`config.mk`:
```
export PLATFORM = asap7
export DESIGN_NAME = btn_event_unit
export DESIGN_NICKNAME = d
export VERILOG_FILES = /design/src/rtl/btn_event_pkg.sv /design/src/rtl/btn_event_unit_chan.sv /design/src/rtl/btn_event_unit.sv
export SDC_FILE = /design/constraint.sdc
export NUM_CORES = 1
export LEC_CHECK = 0
export ABC_CLOCK_PERIOD_IN_PS = 361
export BUFFER_PORTS_ARGS = -buffer_cell BUFx3_ASAP7_75t_R
export CORE_ASPECT_RATIO = 0.75
export CORE_UTILIZATION = 45
export CORNER = TC
export DETAILED_ROUTE_END_ITERATION = 6
export PLACE_DENSITY_LB_ADDON = 0.05
export SETUP_SLACK_MARGIN = 30.0
export SLEW_MARGIN = 30
export SYNTH_ARGS = -nofsm -noshare
export SYNTH_HDL_FRONTEND = slang
export SYNTH_HIERARCHICAL = 1
export SYNTH_MINIMUM_KEEP_SIZE = 0
export SYNTH_SLANG_ARGS = --single-unit
```
`constraint.sdc`:
```
# times in ps, capacitances in fF
create_clock -name Clk -period 361 [get_ports Clk]
set_input_delay 72.2 -clock Clk [delete_from_list [all_inputs] [get_ports Clk]]
set_output_delay 72.2 -clock Clk [all_outputs]
set_load 1 [all_outputs]
```
`src/rtl/btn_event_pkg.sv`:
```
// Shared definitions for the button event unit.
//   btn_state_e : per-button debounce / auto-repeat FSM states
//   CODE_*      : EvtCode values, one per button (bit index in Btn)
//   btn_code()  : button index -> EvtCode
//   cnt_width() : width of the shared per-button debounce/repeat counter
package btn_event_pkg;

  localparam int N_BTN = 5;

  typedef enum logic [2:0] {
    ST_IDLE = 3'd0,
    ST_PDEB = 3'd1,
    ST_HELD = 3'd2,
    ST_RPT  = 3'd3,
    ST_RDEB = 3'd4
  } btn_state_e;

  localparam logic [2:0] CODE_R = 3'd0;
  localparam logic [2:0] CODE_L = 3'd1;
  localparam logic [2:0] CODE_D = 3'd2;
  localparam logic [2:0] CODE_U = 3'd3;
  localparam logic [2:0] CODE_C = 3'd4;

  function automatic logic [2:0] btn_code(input int idx);
    case (idx)
      1:       return CODE_L;
      2:       return CODE_D;
      3:       return CODE_U;
      4:       return CODE_C;
      default: return CODE_R;
    endcase
  endfunction

  // One counter serves debounce, repeat delay and repeat period, so it
  // must be wide enough for the largest of the three.
  function automatic int cnt_width(input int n_dc, input int dly, input int per);
    int w;
    w = n_dc;
    if ($clog2(dly) > w) w = $clog2(dly);
    if ($clog2(per) > w) w = $clog2(per);
    return w;
  endfunction

endpackage

```
`src/rtl/btn_event_unit_chan.sv`:
```
// btn_chan: one button channel.
//   Clk, Reset : system clock, synchronous active-high reset
//   i_btn      : raw asynchronous button level
//   o_pulse    : one-cycle raw event (first press and auto-repeat)
//   o_held     : debounced level (HELD, RPT or RDEB)
module btn_chan
  import btn_event_pkg::*;
#(
  parameter int   N_DC    = 20,
  parameter int   RPT_DLY = 50_000_000,
  parameter int   RPT_PER = 15_000_000,
  parameter logic RPT_EN  = 1'b1
) (
  input  logic Clk,
  input  logic Reset,
  input  logic i_btn,
  output logic o_pulse,
  output logic o_held
);

  localparam int CNT_W = cnt_width(N_DC, RPT_DLY, RPT_PER);
  localparam logic [CNT_W-1:0] DB_LAST  = CNT_W'((64'd1 << N_DC) - 64'd1);
  localparam logic [CNT_W-1:0] DLY_LAST = CNT_W'(RPT_DLY - 1);
  localparam logic [CNT_W-1:0] PER_LAST = CNT_W'(RPT_PER - 1);

  logic [1:0]       r_sync;
  btn_state_e       r_state, w_state_nxt;
  logic [CNT_W-1:0] r_cnt, w_cnt_nxt;
  logic             r_pulse, w_pulse_nxt;
  logic             w_in;

  function automatic logic [CNT_W-1:0] sat_inc(input logic [CNT_W-1:0] x);
    return (x == {CNT_W{1'b1}}) ? x : x + 1'b1;
  endfunction

  assign w_in = r_sync[1];

  // Stage: 2-flop synchronizer, FSM state, counter and raw pulse register
  always_ff @(posedge Clk) begin
    if (Reset) begin
      r_sync  <= '0;
      r_state <= ST_IDLE;
      r_cnt   <= '0;
      r_pulse <= 1'b0;
    end else begin
      r_sync  <= {r_sync[0], i_btn};
      r_state <= w_state_nxt;
      r_cnt   <= w_cnt_nxt;
      r_pulse <= w_pulse_nxt;
    end
  end

  always_comb begin
    w_state_nxt = r_state;
    w_cnt_nxt   = sat_inc(r_cnt);
    w_pulse_nxt = 1'b0;
    case (r_state)
      ST_IDLE: begin
        w_cnt_nxt = '0;
        if (w_in) w_state_nxt = ST_PDEB;
      end
      ST_PDEB: begin
        if (!w_in) begin
          w_state_nxt = ST_IDLE;
          w_cnt_nxt   = '0;
        end else if (r_cnt == DB_LAST) begin
          w_state_nxt = ST_HELD;
          w_cnt_nxt   = '0;
          w_pulse_nxt = 1'b1;
        end
      end
      ST_HELD: begin
        if (!w_in) begin
          w_state_nxt = ST_RDEB;
          w_cnt_nxt   = '0;
        end else if (RPT_EN && (r_cnt == DLY_LAST)) begin
          w_state_nxt = ST_RPT;
          w_cnt_nxt   = '0;
          w_pulse_nxt = 1'b1;
        end
      end
      ST_RPT: begin
        if (!w_in) begin
          w_state_nxt = ST_RDEB;
          w_cnt_nxt   = '0;
        end else if (r_cnt == PER_LAST) begin
          w_cnt_nxt   = '0;
          w_pulse_nxt = 1'b1;
        end
      end
      ST_RDEB: begin
        // A rejoin inside the release window is a bounce: resume holding
        // with a fresh repeat delay and no new event.
        if (w_in) begin
          w_state_nxt = ST_HELD;
          w_cnt_nxt   = '0;
        end else if (r_cnt == DB_LAST) begin
          w_state_nxt = ST_IDLE;
          w_cnt_nxt   = '0;
        end
      end
      default: begin
        w_state_nxt = ST_IDLE;
        w_cnt_nxt   = '0;
      end
    endcase
  end

  assign o_pulse = r_pulse;
  assign o_held  = (r_state == ST_HELD) || (r_state == ST_RPT) || (r_state == ST_RDEB);

endmodule

```
`src/rtl/btn_event_unit.sv`:
```
// btn_event_unit: debounced, auto-repeating button events for the game core.
//   Clk, Reset           : system clock, synchronous active-high reset
//   Btn[4:0]             : raw buttons {C,U,D,L,R}
//   Select/Up/Down/Left/Right : one-cycle event pulses (at most one per cycle)
//   Evt, EvtCode[2:0]    : any-event flag and code of the pulsed button
//   Held[4:0]            : debounced button levels, same order as Btn
module btn_event_unit
  import btn_event_pkg::*;
#(
  parameter int               N_DC    = 20,
  parameter int               RPT_DLY = 50_000_000,
  parameter int               RPT_PER = 15_000_000,
  parameter logic [N_BTN-1:0] RPT_EN  = 5'b01111
) (
  input  logic             Clk,
  input  logic             Reset,
  input  logic [N_BTN-1:0] Btn,
  output logic             Select,
  output logic             Up,
  output logic             Down,
  output logic             Left,
  output logic             Right,
  output logic             Evt,
  output logic [2:0]       EvtCode,
  output logic [N_BTN-1:0] Held
);

  logic [N_BTN-1:0] w_raw, w_held, w_win;
  logic [2:0]       w_code;
  logic             w_any;
  logic [N_BTN-1:0] r_vec, r_held;
  logic [2:0]       r_code;
  logic             r_evt;

  for (genvar gi = 0; gi < N_BTN; gi++) begin : g_chan
    btn_chan #(
      .N_DC    (N_DC),
      .RPT_DLY (RPT_DLY),
      .RPT_PER (RPT_PER),
      .RPT_EN  (RPT_EN[gi])
    ) u_chan (
      .Clk     (Clk),
      .Reset   (Reset),
      .i_btn   (Btn[gi]),
      .o_pulse (w_raw[gi]),
      .o_held  (w_held[gi])
    );
  end

  // Higher bit index wins; losing pulses of the same cycle are discarded.
  always_comb begin
    w_win  = '0;
    w_code = CODE_R;
    w_any  = 1'b0;
    for (int i = 0; i < N_BTN; i++) begin
      if (w_raw[3'(i)]) begin
        w_win  = N_BTN'(1) << i;
        w_code = btn_code(i);
        w_any  = 1'b1;
      end
    end
  end

  // Stage: output registers
  always_ff @(posedge Clk) begin
    if (Reset) begin
      r_vec  <= '0;
      r_evt  <= 1'b0;
      r_code <= '0;
      r_held <= '0;
    end else begin
      r_vec  <= w_win;
      r_evt  <= w_any;
      r_code <= w_code;
      r_held <= w_held;
    end
  end

  assign {Select, Up, Down, Left, Right} = r_vec;
  assign Evt     = r_evt;
  assign EvtCode = r_code;
  assign Held    = r_held;

endmodule

```
# After elaboration in Yosys (flattened, before gate mapping)
# Index checks and enable logic that the tools add are counted.
[classes]
addsub = 5
n_eq_ne = 63
n_mux = 126
n_reduce_logical = 24
[ops]
columns = ["cell", "count"]
rows = [
  ["$mux 26", 39],
  ["$pmux 26 s4", 5],
  ["$eq 26x26->1 const B", 9],
  ["$add 26x1->26 const B", 5],
  ["$eq 26x20->1 const B", 5],
  ["$eq 26x24->1 const B", 5],
  ["$mux 3", 38],
  ["$pmux 3 s5", 4],
  ["$eq 3x2->1 const B", 10],
  ["$mux 1", 30],
  ["$ne 3x3->1 const B", 9],
  ["$reduce_and 5->1", 4],
  ["$eq 3x1->1 const B", 5],
  ["$eq 3x3->1 const B", 5],
  ["$logic_not 3->1", 5],
  ["$ne 3x1->1 const B", 5],
  ["$mux 4", 3],
  ["$pmux 1 s3", 4],
  ["$pmux 3 s4", 1],
  ["$logic_or 1x1->1", 10],
  ["$ne 2x1->1 const B", 5],
  ["$ne 2x2->1 const B", 5],
  ["$mux 2", 2],
  ["$reduce_and 4->1", 1],
  ["other kinds (3)", 4],
]
[word_totals]
reg_bits = 173
output_inout_bits = 14

# Logic depth before layout (Yosys ltp)
# Gate-level depths: netlist of run 1.
[depth]
depth_word = 5
depth_mapped = 9

# Hierarchy
# The synthesis of run 1 kept the hierarchy.
[modules_own_cells]
columns = ["mod", "n_inst", "cells_each", "area_per_inst_um2"]
rows = [
  ["btn_chan (g_chan[0].u_chan ...)", 4, 184, 25.165],
  ["btn_chan (g_chan[4].u_chan)", 1, 175, 23.911],
  ["btn_event_unit", 1, 46, 5.774],
]

# Worst setup path before layout of run 1
# No wires, ideal clock.
[synth_path]
path_type = "flip-flop to flip-flop"
start = "register g_chan[0].u_chan.r_cnt[15]"
end = "register g_chan[0].u_chan.r_cnt[10]"
arrival_time_ps = 334.0
setup_slack_ps = 22.0
path_stages_with_launch = 9
n_path_buf = 2
path_cell_list = "DFFHQNx1 -> OR4x1 -> OR4x1 -> OR3x1 -> AO22x1 -> OA211x2 -> BUFx6f -> BUFx12f -> AND2x4"
[synth_between]
elab_chain_cells = 5
[synth_lines]
columns = ["item", "line_no", "source"]
rows = [
  ["start, declared", "btn_event_unit_chan.sv:28", "logic [CNT_W-1:0] r_cnt, w_cnt_nxt;"],
  ["start signal, assigned", "btn_event_unit_chan.sv:48", "r_cnt <= w_cnt_nxt;"],
  ["$eq 26x26->1", "btn_event_unit_chan.sv:33", "return (x == {CNT_W{1'b1}}) ? x : x + 1'b1;"],
  ["$mux 26", "btn_event_unit_chan.sv:33", ""],
  ["$mux 26 (on tied branches) (2 in a row)", "-", ""],
  ["$pmux 26 s4 *", "btn_event_unit_chan.sv:57", "case (r_state)"],
]
# Mark *: on every way between the ends. The rest lies on a longest branch, timed or not.
# A chain may end at the register's enable or synchronous reset.

# Worst setup path after layout of run 1
[layout_path]
start = "register g_chan[2].u_chan.r_cnt[4]"
end = "register g_chan[2].u_chan.r_cnt[22]"
[layout_between]
elab_chain_cells = 5
[layout_lines]
columns = ["item", "line_no"]
rows = [
  ["start, declared", "btn_event_unit_chan.sv:28"],
  ["start signal, assigned", "btn_event_unit_chan.sv:48"],
  ["$add 26x1->26 / $eq 26x26->1 (equally long branches)", "btn_event_unit_chan.sv:33"],
  ["$mux 26", "btn_event_unit_chan.sv:33"],
  ["$mux 26 (on tied branches) (2 in a row)", "-"],
  ["$pmux 26 s4 *", "btn_event_unit_chan.sv:57"],
]
# Marked as above.

==> impl_metrics.ini, run 1 <==
[status]
status = complete, no violations

[layout]
area_growth_pct = 13.8
layout-drive-gt1-share_pct = 38.5
diodes = 0
fin_nets = 1074
layout.cells.non_filler = 1188

[sta]
final_hold_viol_count = 0
slew-limit-headroom_pct = 76.0
period_share_pct = 90.3
finalSetupViolCount = 0
maxSlewViolCount = 0
max_freq_mhz = 3070
max_slew.worst_pin.slew_ps = 76.7
post-route-min-period_ps = 326
fin_setup_tns_ps = 0
skew_ps = 6.18
grt_setup_unrepaired = true

[global_routing]
grt_max_degree = 19
top_usage_layer = M2
grtUsageTotal_pct = 7.70
globalRoutem3Util_pct = 14.4
grt_use_m2_pct = 19.8
m4_usage_pct = 1.93
grt-ovfl-total = 0
grt_pass1_vias = 7910
grt_pass1_wl_mm = 3.69

[power_and_ir_drop]
peakVddDrop_mv = 3.22
leakage_nw = 157
p_per_area_nw_per_um2 = 7680

[clock_tree]
cts_tree = built
clk_path_buf_depth = 2
htreeDepth = 4
cts-root-buf = BUFx4
cts_made_buffers = 17
clk_latency_ps = 86
cts.clk_slew.worst_paths_ps = 19
cts_sinks = 171

[die]
coreArea_um2 = 285
fp-row-count = 54
pin_count = 21
die_h_um = 16.7
fp.dieW_um = 21.6
start_util_pct = 45.4
dieArea_um2 = 360

[synth]
syn_area_per_cell_um2 = 0.136
yosysWarningCount = 37
syn_area_um2 = 130
syn_inst = 950

[drt]
firstDrtPassIters = 4
wirelength_mm = 2.27
drc_errors = 0
wire_per_inst_um = 1.91
drtIter0Drc = 206
num_vias = 8706
via_per_inst = 7.33
ant_nets = 0

[place]
place_inst = 1111
detailed_place_hpwl_mm = 1.64
io_buffers = 18
routabilityCongestion = 0.564

[critical_path]
critPathLaunch = g_chan[2].u_chan/r_cnt[4]$_SDFF_PP0_
r2r_slack_ps = 35
cp.required_ps = 433
cp_max_fo = 5
reg2reg_from = g_chan[2].u_chan/r_cnt[4]$_SDFF_PP0_
r2r_cells = 6
timing.critical_path.to = g_chan[2].u_chan/r_cnt[22]$_SDFF_PP0_
critPathArrivalTime_ps = 398
rr_endpoint = g_chan[2].u_chan/r_cnt[22]$_SDFF_PP0_
cp-start-kind = flop
cp-end-kind = flop
critical_path_class = flop to flop

[hold_path]
min_path_type = input port to flop
holdPathStages = 2

[job]
max_cap_viol_count = 0
-- power breakdown --
group | switching (mW) | total [mW] | internal, mW
sequential | 0.00241 | 0.564 | 0.562
combinational | 0.00599 | 0.0110 | 0.00488
clock | 0.247 | 0.557 | 0.310
total | 0.256 | 1.13 | 0.877
-- placed cells by master, fill, tap and decap left out, types with 15 or more instances in the layout --
| cell | n |
|---|---|
| OR4x1 | 50 |
| AND5x1 | 22 |
| OAI21x1 | 46 |
| AND2x4 | 44 |
| XNOR2x2 | 21 |
| NOR2x1 | 48 |
| DFFHQNx1 | 171 |
| OA211x2 | 22 |
| XOR2x2 | 28 |
| NAND2x1 | 42 |
| AND4x1 | 15 |
| INVx1 | 78 |
| AND2x2 | 43 |
| AND3x1 | 41 |
| AND3x2 | 30 |
| OR3x1 | 92 |
| BUFx3 | 125 |
| BUFx10 | 17 |
| OA21x2 | 19 |
| OR2x2 | 30 |
-- sequential cells by signal, indices dropped and copies added (netlist names) --
name                   count
g_chan.u_chan/o_pulse      4
g_chan.u_chan/r_sync      10
r_vec                      4
Evt                        1
g_chan.u_chan/r_cnt      130
g_chan.u_chan/r_state     15
Held                       5
EvtCode                    2
-- per-layer routing --
| metal | vias to the layer above | wire length, um | share of wire, % |
|---|---|---|---|
| M6 | 0 | 0 | 0 |
| M3 | 318 | 1060 | 47 |
| M4 | 32 | 114 | 5.0 |
| M1 | 3562 | - | - |
| M7 | - | 0 | 0 |
| M2 | 4794 | 1060 | 47 |
| M5 | 0 | 26 | 1.1 |
-- stage by stage --
step	utilization [%]	instance area, um^2	hold WS, ps	power, mW	worst slack, ps
3_3_place_gp	47.6	136	49.1	0.595	22.2
2_1_floorplan	-	130	47.7	0.591	23.8
6_report	51.7	147	6.52	1.13	35.1
3_5_place_dp	47.6	136	48.8	0.595	17.2
5_1_grt	51.7	147	3.43	1.16	29.2
4_1_cts	51.1	146	0.830	1.14	30.6
-- cell type report --
cell class              count  area [um^2]
repair buffers            135         12.0
clock inverters            11         2.51
inverters                  79         3.47
tie cells                   2       0.0875
well taps                 108         3.15
clock buffers              21         4.88
multi-input cells         661         71.5
fillers                  1417          138
flip-flops and latches    171         49.9
-- what timing repair did --
action                     CTS  global route
resized for setup            2             2
hold endpoints to repair     4             1
hold buffers                 4             1
pin swaps                    9            15
setup endpoints to repair   70            48
setup buffers               22            18
-- worst min-delay path by stage --
stage | startpoint | to | slack, ps
after detailed placement | g_chan[4].u_chan/r_sync[0]$_SDFF_PP0_ | g_chan[4].u_chan/r_sync[1]$_SDFF_PP0_ | 49
final | Reset | g_chan[0].u_chan/r_sync[1]$_SDFF_PP0_ | 7
after global placement | g_chan[0].u_chan/r_sync[0]$_SDFF_PP0_ | g_chan[0].u_chan/r_sync[1]$_SDFF_PP0_ | 49
after global routing | Reset | g_chan[0].u_chan/r_sync[1]$_SDFF_PP0_ | 3
after CTS | Btn[4] | g_chan[4].u_chan/r_sync[0]$_SDFF_PP0_ | 0.8
after floorplan | g_chan[0].u_chan/r_sync[0]$_SDFF_PP0_ | g_chan[0].u_chan/r_sync[1]$_SDFF_PP0_ | 48
-- worst max-delay path, stage by stage (launching register included) --
cell and delay [ps]:
DFFHQNx1 64, OR4x1 47, OR2x2 38, OR5x1 55
OR5x1 53, XOR2x2 37, AND2x4 18
No activity file was read; power rests on OpenSTA's default activity.
==> run 2: changes to the inputs <==
--- a/config.mk
+++ b/config.mk
@@ -7,7 +7,6 @@
 export LEC_CHECK = 0
 export ABC_CLOCK_PERIOD_IN_PS = 361
 export BUFFER_PORTS_ARGS = -buffer_cell BUFx3_ASAP7_75t_R
-export CORE_ASPECT_RATIO = 0.75
 export CORE_UTILIZATION = 45
 export CORNER = TC
 export DETAILED_ROUTE_END_ITERATION = 6
==> run 2 against run 1 <==
Worst setup slack got worse by 0.31 ps. Clock skew rose by 0.12 ps. Maximum frequency barely moved. Count of clock-buffer cells in the layout rose by 1. Critical path depth did not move. Cell count rose by 1.3%. First-iteration DRC count rose by 18%. Critical path type unchanged.
==> impl_metrics.ini, run 2 (synthesized netlist as in run 1, its figures left out) <==
[hold_path]
holdCritStartpoint = Btn[0]
min_path_type = input port to flop

[critical_path]
cp.required_ps = 434
critPathArrivalTime_ps = 399
cp_max_fo = 6
r2r_cells = 6
critical_path_class = flop to flop
rr_endpoint = g_chan[0].u_chan/r_cnt[22]$_SDFF_PP0_
reg2reg_from = g_chan[0].u_chan/r_cnt[3]$_SDFF_PP0_
critPathLaunch = g_chan[0].u_chan/r_cnt[3]$_SDFF_PP0_
cp-end-kind = flop
cp-start-kind = flop
r2r_slack_ps = 35
timing.critical_path.to = g_chan[0].u_chan/r_cnt[22]$_SDFF_PP0_

[power_and_ir_drop]
design_power_total_mw = 1.12
p_per_area_nw_per_um2 = 7620
peakVddDrop_mv = 3.63
leakage_nw = 157

[sta]
period_share_pct = 90.4
grt_setup_unrepaired = true
final_hold_viol_count = 0
fin_setup_tns_ps = 0
max_slew.worst_pin.slew_ps = 124
finalSetupViolCount = 0
post-route-min-period_ps = 326
max_freq_mhz = 3070
skew_ps = 6.30
maxSlewViolCount = 0
slew-limit-headroom_pct = 61.3

[place]
place_inst = 1130
routabilityCongestion = 0.533
io_buffers = 18
detailed_place_hpwl_mm = 1.65

[global_routing]
grt_max_degree = 20
grtUsageTotal_pct = 7.64
grt-ovfl-total = 0
grt_pass1_wl_mm = 3.71
grt_pass1_vias = 8145

[layout]
diodes = 0
largest_register = g_chan.u_chan/r_cnt
layout-drive-gt1-share_pct = 38.5
fillers = 1437
final_common_cell = DFFHQNx1
largest_reg_flops = 130
fin_nets = 1073
top_regs = g_chan.u_chan/r_cnt (130), g_chan.u_chan/r_state (15), g_chan.u_chan/r_sync (10)
fin_util_pct = 52.0
layout.cells.non_filler = 1203
area_growth_pct = 13.6
mostFrequentLayoutCells = DFFHQNx1, BUFx3, OR3x1

[job]
max_cap_viol_count = 0

[clock_tree]
cts-root-buf = BUFx4
cts_tree = built
htreeDepth = 4
clk_path_buf_depth = 2
cts_sinks = 171
clk_latency_ps = 86
cts.clk_slew.worst_paths_ps = 18
cts_made_buffers = 17

[drt]
ant_nets = 0
wire_per_inst_um = 1.86
wirelength_mm = 2.24
firstDrtPassIters = 4
drtIter0Drc = 243
drc_errors = 0
via_per_inst = 7.13
num_vias = 8580

[die]
die_h_um = 19.0
start_util_pct = 45.8
pin_count = 21
coreArea_um2 = 283
fp.dieW_um = 19.0
fp-row-count = 62
dieArea_um2 = 360

[status]
status = complete, no violations
run 2: routing by layer:
| metal | routed length, um | GRT usage [%] |
|---|---|---|
| M4 | 98 | 1.88 |
| M5 | 28 | 1.52 |
| M2 | 965 | 17.7 |
| M3 | 1150 | 15.9 |
| M6 | 0 | 0 |
| M7 | 0 | 0 |
run 2: layout make-up:
class | count | area [um^2] | area share [%]
sequential | 171 | 49.9 | 33.9
clock inverter | 10 | 1.49 | 1.01
multi-input combinational | 661 | 71.6 | 48.7
tap | 124 | 3.62 | 2.46
clock buffer | 22 | 5.00 | 3.40
inverter | 79 | 3.47 | 2.36
tie | 2 | 0.0875 | 0.0595
timing repair buffer | 134 | 12.0 | 8.16
run 2: stage by stage:
stage          setup slack [ps]  cell area [um^2]  hold WS, ps
6_report                   34.8               147         21.2
3_3_place_gp               21.7               136         49.0
4_1_cts                    31.7               145         1.07
2_1_floorplan              23.8               130         47.7
3_5_place_dp               17.2               136         49.6
5_1_grt                    28.0               147         14.1
run 2: timing repair:
action / 4_1_cts / 5_1_grt
setup buffers: 18 / 18
setup endpoints to repair: 70 / 40
endpoints found under the hold margin: 2 / 3
hold buffers: 2 / 3
pin swaps: 8 / 13
gates resized for setup: 5 / 2
run 2: critical path: stages (launching register included):
cell	delay, ps
DFFHQNx1	54
OR4x1	51
OR2x2	38
OR5x1	59
OR5x1	54
XOR2x2	37
AND2x4	18
run 2: worst min-delay path by stage:
stage / end / slack, ps / cells after the start
finish: g_chan[0].u_chan/r_sync[0]$_SDFF_PP0_ / 21 / 3
global route: g_chan[0].u_chan/r_sync[0]$_SDFF_PP0_ / 14 / 3
CTS: g_chan[2].u_chan/r_sync[0]$_SDFF_PP0_ / 1 / 2
detailed placement: g_chan[1].u_chan/r_sync[1]$_SDFF_PP0_ / 50 / 1
global placement: g_chan[0].u_chan/r_sync[1]$_SDFF_PP0_ / 49 / 1
floorplan: g_chan[0].u_chan/r_sync[1]$_SDFF_PP0_ / 48 / 1
run 2: report_power, final:
group	switching [mW]	internal [mW]
clock network	0.235	0.311
registers	0.00244	0.562
logic	0.00602	0.00466
